==> config.mk <==
export PLATFORM = asap7
export DESIGN_NAME = demux_rr
export DESIGN_NICKNAME = d
export VERILOG_FILES = /design/src/rtl/phy_pkg.sv /design/src/rtl/lane_arbiter_rr.sv /design/src/rtl/demux_rr.sv
export SDC_FILE = /design/constraint.sdc
export NUM_CORES = 1
export LEC_CHECK = 0
export ABC_CLOCK_PERIOD_IN_PS = 420
export BUFFER_PORTS_ARGS = -buffer_cell BUFx2_ASAP7_75t_R
export CORE_ASPECT_RATIO = 0.9
export CORE_UTILIZATION = 35
export CORNER = WC
export DETAILED_ROUTE_END_ITERATION = 10
export GPL_ROUTABILITY_DRIVEN = 1
export GPL_TIMING_DRIVEN = 0
export SLEW_MARGIN = 15
export SYNTH_ARGS = -nofsm -noshare
export SYNTH_HDL_FRONTEND = slang
export SYNTH_SLANG_ARGS = --single-unit
==> constraint.sdc <==
# times in ps, capacitances in fF
create_clock -name clk_2f -period 420 [get_ports clk_2f]
set_clock_uncertainty 10 [all_clocks]
set_input_delay 21 -clock clk_2f [delete_from_list [all_inputs] [get_ports clk_2f]]
set_output_delay 21 -clock clk_2f [all_outputs]
set_load 0.5 [all_outputs]
==> src/rtl/phy_pkg.sv <==
// rtl/phy_pkg.sv - shared lane-selection helpers and constants for the phy demux/mux pair
package phy_pkg;

    localparam int CNT_W      = 16;
    localparam int MAX_LANES  = 8;
    localparam int LANE_IDX_W = 3;

    typedef struct packed {
        logic [LANE_IDX_W-1:0] idx;
        logic                  found;
    } lane_sel_t;

    // Scan downward so the lowest offset from start is the one left standing.
    function automatic lane_sel_t first_enabled(input logic [MAX_LANES-1:0]  mask,
                                                input logic [LANE_IDX_W-1:0] start,
                                                input int                    num_lanes);
        lane_sel_t             sel;
        logic [LANE_IDX_W-1:0] lane;
        sel.idx   = '0;
        sel.found = 1'b0;
        for (int k = MAX_LANES - 1; k >= 0; k--) begin
            if (k < num_lanes) begin
                lane = LANE_IDX_W'((int'(start) + k) % num_lanes);
                if (mask[lane]) begin
                    sel.idx   = lane;
                    sel.found = 1'b1;
                end
            end
        end
        return sel;
    endfunction

    function automatic int lane_lo(input int lane, input int data_w);
        return lane * data_w;
    endfunction

endpackage

==> src/rtl/lane_arbiter_rr.sv <==
// rtl/lane_arbiter_rr.sv - first enabled lane at or above a pointer, wrapping
module lane_arbiter_rr
    import phy_pkg::*;
#(
    parameter int NUM_LANES = 4,
    parameter int PTR_W     = $clog2(NUM_LANES)
) (
    input  logic [NUM_LANES-1:0] lane_en,
    input  logic [PTR_W-1:0]     ptr,
    output logic [PTR_W-1:0]     tgt,
    output logic                 none
);

    lane_sel_t sel;

    always_comb begin
        sel  = first_enabled(MAX_LANES'(lane_en), LANE_IDX_W'(ptr), NUM_LANES);
        tgt  = PTR_W'(sel.idx);
        none = (lane_en == '0);
    end

endmodule

==> src/rtl/demux_rr.sv <==
// rtl/demux_rr.sv - 1:N round-robin byte demultiplexer with idle resync and drop flag
module demux_rr
    import phy_pkg::*;
#(
    parameter int DATA_W         = 8,
    parameter int NUM_LANES      = 4,
    parameter int PTR_W          = $clog2(NUM_LANES),
    parameter int RESYNC_ON_IDLE = 1,
    parameter int IDLE_CYC       = 2
) (
    input  logic                        clk_2f,
    input  logic                        reset,
    input  logic [DATA_W-1:0]           data_in,
    input  logic                        valid_in,
    input  logic [NUM_LANES-1:0]        lane_en,
    output logic [NUM_LANES*DATA_W-1:0] data_out,
    output logic [NUM_LANES-1:0]        valid_out,
    output logic [PTR_W-1:0]            lane_ptr,
    output logic                        drop_err,
    output logic [CNT_W-1:0]            word_cnt
);

    typedef enum logic {ACTIVE, IDLE} idle_state_t;

    localparam logic [3:0]       IDLE_MAX  = 4'(IDLE_CYC);
    localparam logic [PTR_W-1:0] LAST_LANE = PTR_W'(NUM_LANES - 1);

    idle_state_t      state;
    logic [3:0]       idle_cnt;
    logic [PTR_W-1:0] tgt;
    logic [PTR_W-1:0] low_lane;
    logic             none;
    logic             unused_low_none;

    lane_arbiter_rr #(.NUM_LANES(NUM_LANES), .PTR_W(PTR_W)) u_arb (
        .lane_en (lane_en),
        .ptr     (lane_ptr),
        .tgt     (tgt),
        .none    (none)
    );

    // Pointer fixed at zero yields the lowest enabled lane (0 when none enabled).
    lane_arbiter_rr #(.NUM_LANES(NUM_LANES), .PTR_W(PTR_W)) u_low (
        .lane_en (lane_en),
        .ptr     ('0),
        .tgt     (low_lane),
        .none    (unused_low_none)
    );

    always_ff @(posedge clk_2f) begin
        if (reset) begin
            data_out  <= '0;
            valid_out <= '0;
            lane_ptr  <= '0;
            drop_err  <= 1'b0;
            word_cnt  <= '0;
            idle_cnt  <= '0;
            state     <= ACTIVE;
        end else begin
            valid_out <= '0;
            drop_err  <= 1'b0;
            if (valid_in) begin
                if (!none) begin
                    data_out[lane_lo(int'(tgt), DATA_W) +: DATA_W] <= data_in;
                    valid_out <= NUM_LANES'(1) << tgt;
                    lane_ptr  <= (tgt == LAST_LANE) ? '0 : tgt + 1'b1;
                    word_cnt  <= word_cnt + 1'b1;
                    idle_cnt  <= '0;
                    state     <= ACTIVE;
                end else begin
                    drop_err <= 1'b1;
                end
            end else begin
                if (idle_cnt != IDLE_MAX) begin
                    idle_cnt <= idle_cnt + 4'd1;
                end
                // Resync only on the transition into IDLE, never again while idle.
                if (state == ACTIVE && idle_cnt == IDLE_MAX - 4'd1) begin
                    state <= IDLE;
                    if (RESYNC_ON_IDLE != 0) begin
                        lane_ptr <= low_lane;
                    end
                end
            end
        end
    end

endmodule

==> run metrics, run 1 <==
I/O pins 70; CTS sink count 60; reg2reg setup slack 6 ps; dominant cell type by area after synthesis DFFHQNx1; port buffer count 67; clk buf depth 2; end of the worst register-to-register path data_out[17]; FFs w/ async S/R, synth 0; total gr overflow 0; TritonRoute pass-1 iters 4; die width ~14 um; Starting Density 0.360; worst-skew pair later-pin latency between 80 and 90 ps; r2r worst-path depth 6; DRT iter0 DRCs 43; Hold Path Depth 4; Slew headroom 0.643; fin crit share 0.986; Post-DRT Antenna Nets 0; Hold Path Sink data_out[2]; status completed; Crit. End Element flop; DR WL/cell 1.68 um; Post-Layout Cell Count roughly 520; die span in y ~13 um; power consumption between 0.2 and 0.3 mW; Worst Tran Pin Value 114 ps; Seq/Total Area, Yosys 0.406; Post-DP HPWL roughly 660 um; RSZ-0062 raised after global routing false; Synthesized Nets ~360; cells along the critical path INVx2 > AOI221x1 > OAI22x1 > BUFx2 > AND3x1 > AO21x1; P&R area growth vs syn 23.9%; fin crit period approximately 410 ps; Max IR drop VDD 1.34 mV; vias in the first global route between 3000 and 4000; GRT Total Usage 0.0635; first-pass GRT wire length between 1 and 1.5 mm; drt drc 0; worst endpoint required time 478 ps; endpoints failing hold 0; worst endpoint data arrival time 472 ps; Routed WL 877 um; Mapped Area about 43 um^2; synth unique cells 36; Setup violations, final 0; worst r2r src lane_ptr[1]; share of cells above drive strength 1 0.405; Net count, final between 400 and 500; synth top area cells DFFHQNx1, AND3x1, AO21x1, INVx1, NOR2x1; largest net degree at the start of global routing 11; MaxCap Viol Count 0; CTS Buf Count 9; Mapped Cells ~350; Hold Startpoint data_in[2]; Synth top area share 0.406; routed vias about 3200; Max Slew Vio Count 0; Die ar. 171 um^2; # rows 38; CORE AREA approximately 120 um^2; ys flop type DFFHQNx1; Yosys reg bits 60; CP peak stage delay around 110 ps; kind of critical path flop to flop; CTS tree built; Vias per Instance 6.07; Cell Pwr Density 5600 nW/um^2; Min-Delay Path Class input port to flop; GP Congestion approximately 0.52; Slowest cell on crit path DFFHQNx1; n_diodes 0; CTS H-tree depth 3; YS warnings 1; LEAKAGE roughly 740 nW; Worst setup SP type flop; Avg Synthesized Cell Area 0.123 um^2; fmax between 2 and 2.5 GHz; Clk Tree Root Cell BUFx4; clock-pin slew of the registers on the worst-case setup and hold paths ~32 ps; dpl cells 492; critical-path maximum fanout 10
[flip-flops by register name (all words and copies together) (netlist names)]
register,cells
drop_err,1
state,1
data_out,32
lane_ptr,2
idle_cnt,4
valid_out,4
word_cnt,16
[kinds of logic after synthesis]
group / synth area share
and+or+nand+nor: 0.290
buffers and inverters: 0.107
DFF: 0.406
AOI/OAI and AO/OA: 0.159
xor gates and xnor gates: 0.0376
[cells in the final DEF (no fill, tap or decap), types with 5 or more instances in the layout]
cell / instances
NAND2x1: 6
OA211x2: 12
INVx1: 62
AND2x2: 22
BUFx2: 94
DFFHQNx1: 60
BUFx6f: 7
AO21x1: 38
AND4x1: 5
NOR2x1: 29
XNOR2x2: 8
BUFx4: 9
AND3x1: 40
OR3x1: 7
[Yosys cell counts, types with 2 or more instances]
cell and instances:
AND2x2 22, AND3x1 40, AND4x1 6, AO21x1 38, AOI221x1 2, BUFx2 14
BUFx3 2, BUFx6f 4, DFFHQNx1 60, INVx1 62, INVx2 2, NAND2x1 6
NAND2x2 3, NAND3x1 2, NOR2x1 29, NOR3x1 4, OA211x2 12, OA21x2 4
OAI21x1 3, OR2x2 2, OR3x1 7, OR4x1 3, OR5x1 2, XNOR2x2 8
[worst max-delay path by stage]
stage	startpoint	end	slack [ps]
global placement	lane_ptr[1]	data_out[8]	-9
global route	lane_ptr[0]	data_out[23]	1
floorplan	lane_ptr[1]	data_out[8]	28
CTS	lane_ptr[1]	data_out[8]	3
detailed placement	lane_ptr[1]	data_out[8]	-9
finish	lane_ptr[1]	data_out[17]	6
[area by class of cell]
class	instances	area, um^2
plain buffers	19	1.91
clock buffers	14	1.72
clock inverters	2	0.146
fillers	654	66.3
inverters	64	2.83
multi-input cells	205	21.0
flip-flops and latches	60	17.5
well taps	76	2.22
repair buffers	83	6.07
[critical path, delay by kind of cell (launching register included)]
kind,cells,cell delay (ps)
AOI/OAI and AO/OA,3,124
and+or+nand+nor,1,46
buffers and inverters,2,101
DFF,1,109
[routing by layer]
metal	global-route usage	wire, um
M2	0.145	371
M3	0.118	389
M4	0.0198	65
M5	0.0300	51
M6	0	0
M7	0	0
[metrics by stage]
stage               setup TNS, ps  area, um^2  hold slack, ps   util  worst slack, ps
floorplan                       0        43.1            51.3      -             28.5
global placement            -72.2        50.2            83.9  0.419            -8.66
detailed placement          -81.0        50.2            86.0  0.419            -9.45
CTS                             0        53.1            13.2  0.444             3.13
global route                    0        53.3            13.5  0.446             1.12
finish                          0        53.3            15.6  0.446             6.08
[repair_timing]
| action | 4_1_cts | 5_1_grt |
|---|---|---|
| setup buffers | 3 | 2 |
| hold buffers | 11 | 0 |
| pin swaps | 1 | 2 |
| gates resized for setup | 1 | 7 |
| endpoints found under the setup margin | 16 | 24 |
| endpoints found under the hold margin | 11 | 0 |
[where the power goes]
part | leakage, nW | internal, mW | total (mW) | switching (mW)
clock network | 32.5 | 0.0601 | 0.108 | 0.0481
logic | 553 | 0.0222 | 0.0463 | 0.0235
registers | 155 | 0.140 | 0.144 | 0.00339
total | 740 | 0.223 | 0.298 | 0.0750
(Power assumes the default switching activity.)
==> run 2: changes to the inputs <==
--- a/config.mk
+++ b/config.mk
@@ -6,14 +6,18 @@
 export NUM_CORES = 1
 export LEC_CHECK = 0
 export ABC_CLOCK_PERIOD_IN_PS = 420
-export BUFFER_PORTS_ARGS = -buffer_cell BUFx2_ASAP7_75t_R
+export CELL_PAD_IN_SITES_DETAIL_PLACEMENT = 1
+export CELL_PAD_IN_SITES_GLOBAL_PLACEMENT = 1
 export CORE_ASPECT_RATIO = 0.9
 export CORE_UTILIZATION = 35
 export CORNER = WC
 export DETAILED_ROUTE_END_ITERATION = 10
+export DONT_BUFFER_PORTS = 1
 export GPL_ROUTABILITY_DRIVEN = 1
 export GPL_TIMING_DRIVEN = 0
+export PLACE_DENSITY_LB_ADDON = 0.1
 export SLEW_MARGIN = 15
 export SYNTH_ARGS = -nofsm -noshare
 export SYNTH_HDL_FRONTEND = slang
 export SYNTH_SLANG_ARGS = --single-unit
+export TNS_END_PERCENT = 1
==> run metrics, run 2 (same netlist as run 1, synthesis figures left out) <==
largest net degree at the start of global routing 11; # rows 38; CTS Buf Count 9; crit path launch lane_ptr[1]; reg2reg setup slack around 15 ps; Slew headroom 0.619; status completed; Post-DRT Antenna Nets 0; CTS tree built; TritonRoute pass-1 iters 4; Starting Density 0.360; Reg with most FFs data_out; critical-path maximum fanout 10; worst endpoint required time approximately 480 ps; worst-skew pair later-pin latency slightly above 90 ps; port buffer count 0; Max Slew Vio Count 0; Largest register FFs 32; post-CTS setup buffer count 0; Setup violations, final 0; I/O pins 70; Max IR drop VDD between 1.5 and 2 mV; worst endpoint data arrival time between 400 and 500 ps; fin crit period 405 ps; share of cells above drive strength 1 0.314; CTS sink count 60; routed vias 2996; biggest regs data_out x32, word_cnt x16; Worst setup endpoint data_out[8]; Hold Path Depth 4; MaxCap Viol Count 0; Worst setup SP type flop; commonest cells after routing, fill and taps aside INVx1, DFFHQNx1, AND3x1; clk buf depth 2; kind of critical path flop to flop; Net count, final ~400; CTS H-tree depth 3; CORE AREA about 120 um^2; RSZ-0062 raised after global routing false; LEAKAGE 630 nW; Core Util, Final 0.412; commonest non-fill, non-tap cell in the layout INVx1; Vias per Instance approximately 6.4; n_diodes 0; GP Congestion between 0.5 and 0.6; Routed WL around 940 um; drt drc 0; worst r2r src lane_ptr[1]; fmax roughly 2.5 GHz; die span in y ~13 um; Worst Tran Pin Value about 120 ps; Clk Tree Root Cell BUFx4; Die ar. about 170 um^2; vias in the first global route slightly above 3000; fin crit share 0.965; hold slack 8.11 ps; die width roughly 14 um; r2r worst-path depth 6; DR WL/cell just over 2 um; first-pass GRT wire length ~1.5 mm; Crit. End Element flop; P&R area growth vs syn 14.6%; Min-Delay Path Class input port to flop; clock-pin slew of the registers on the worst-case setup and hold paths 33 ps; DRT iter0 DRCs 43; Cell Pwr Density 6220 nW/um^2; total gr overflow 0; endpoints failing hold 0; GRT Total Usage 0.0704; Post-DP HPWL 681 um; end of the worst register-to-register path data_out[8]
[run 2: changes by cell type in the layout (fill, tap and decap cells not counted), sizes merged]
cell / before / now
BUF: 116 / 59
INV: 66 / 65
[run 2: power breakdown]
part,switching (mW),leakage [nW],internal [mW]
sequential,0.00359,155,0.140
combinational,0.0218,437,0.0180
clock,0.0491,39.0,0.0735
[run 2: repair_timing]
action                                  4_1_cts  5_1_grt
pin swaps                                     2        2
hold buffers                                 25        0
hold endpoints to repair                     41        0
endpoints found under the setup margin       20       24
resized for setup                             4        3
[run 2: worst min-delay path by stage]
stage / startpoint / endpoint
after CTS: data_in[4] / data_out[20]
after detailed placement: reset / lane_ptr[1]
after global placement: reset / lane_ptr[1]
final: data_in[4] / data_out[20]
after floorplan: reset / lane_ptr[1]
after global routing: data_in[5] / data_out[29]
[run 2: area by class of cell]
class	instances	area [um^2]
Tap cell	76	2.22
Inverter	64	2.83
Clock buffer	15	2.07
Multi-Input combinational cell	205	21.0
Fill cell	756	70.3
Buffer	19	1.90
Timing Repair Buffer	25	1.82
Sequential cell	60	17.5
Clock inverter	1	0.0729
[run 2: worst max-delay path, cell delays in order, from the launching register on]
cell	delay (ps)
DFFHQNx1	115
INVx2	33
AOI221x1	34
OA22x2	72
BUFx6f	46
NAND2x2	35
AO21x2	37
[run 2: metal layers]
metal  share of wire  vias to the layer above  wire, um  track usage
M6                 0                        0         0            0
M2              0.45                     1601       424        0.156
M1                 -                     1204         -            -
M7                 0                        -         0            0
M5             0.042                        0        40       0.0228
M3              0.42                      149       394        0.127
M4             0.089                       42        84       0.0416
[run 2: stage by stage]
step	instance area, um^2	total power, mW	worst slack [ps]	instances	setup TNS [ps]
after floorplan	43.1	0.180	28.5	349	0
final	49.4	0.307	14.7	465	0
after global routing	49.4	0.318	0.420	465	0
after global placement	45.3	0.186	-11.4	425	-136
after CTS	49.3	0.310	0.479	466	0
after detailed placement	45.3	0.186	-12.8	425	-159
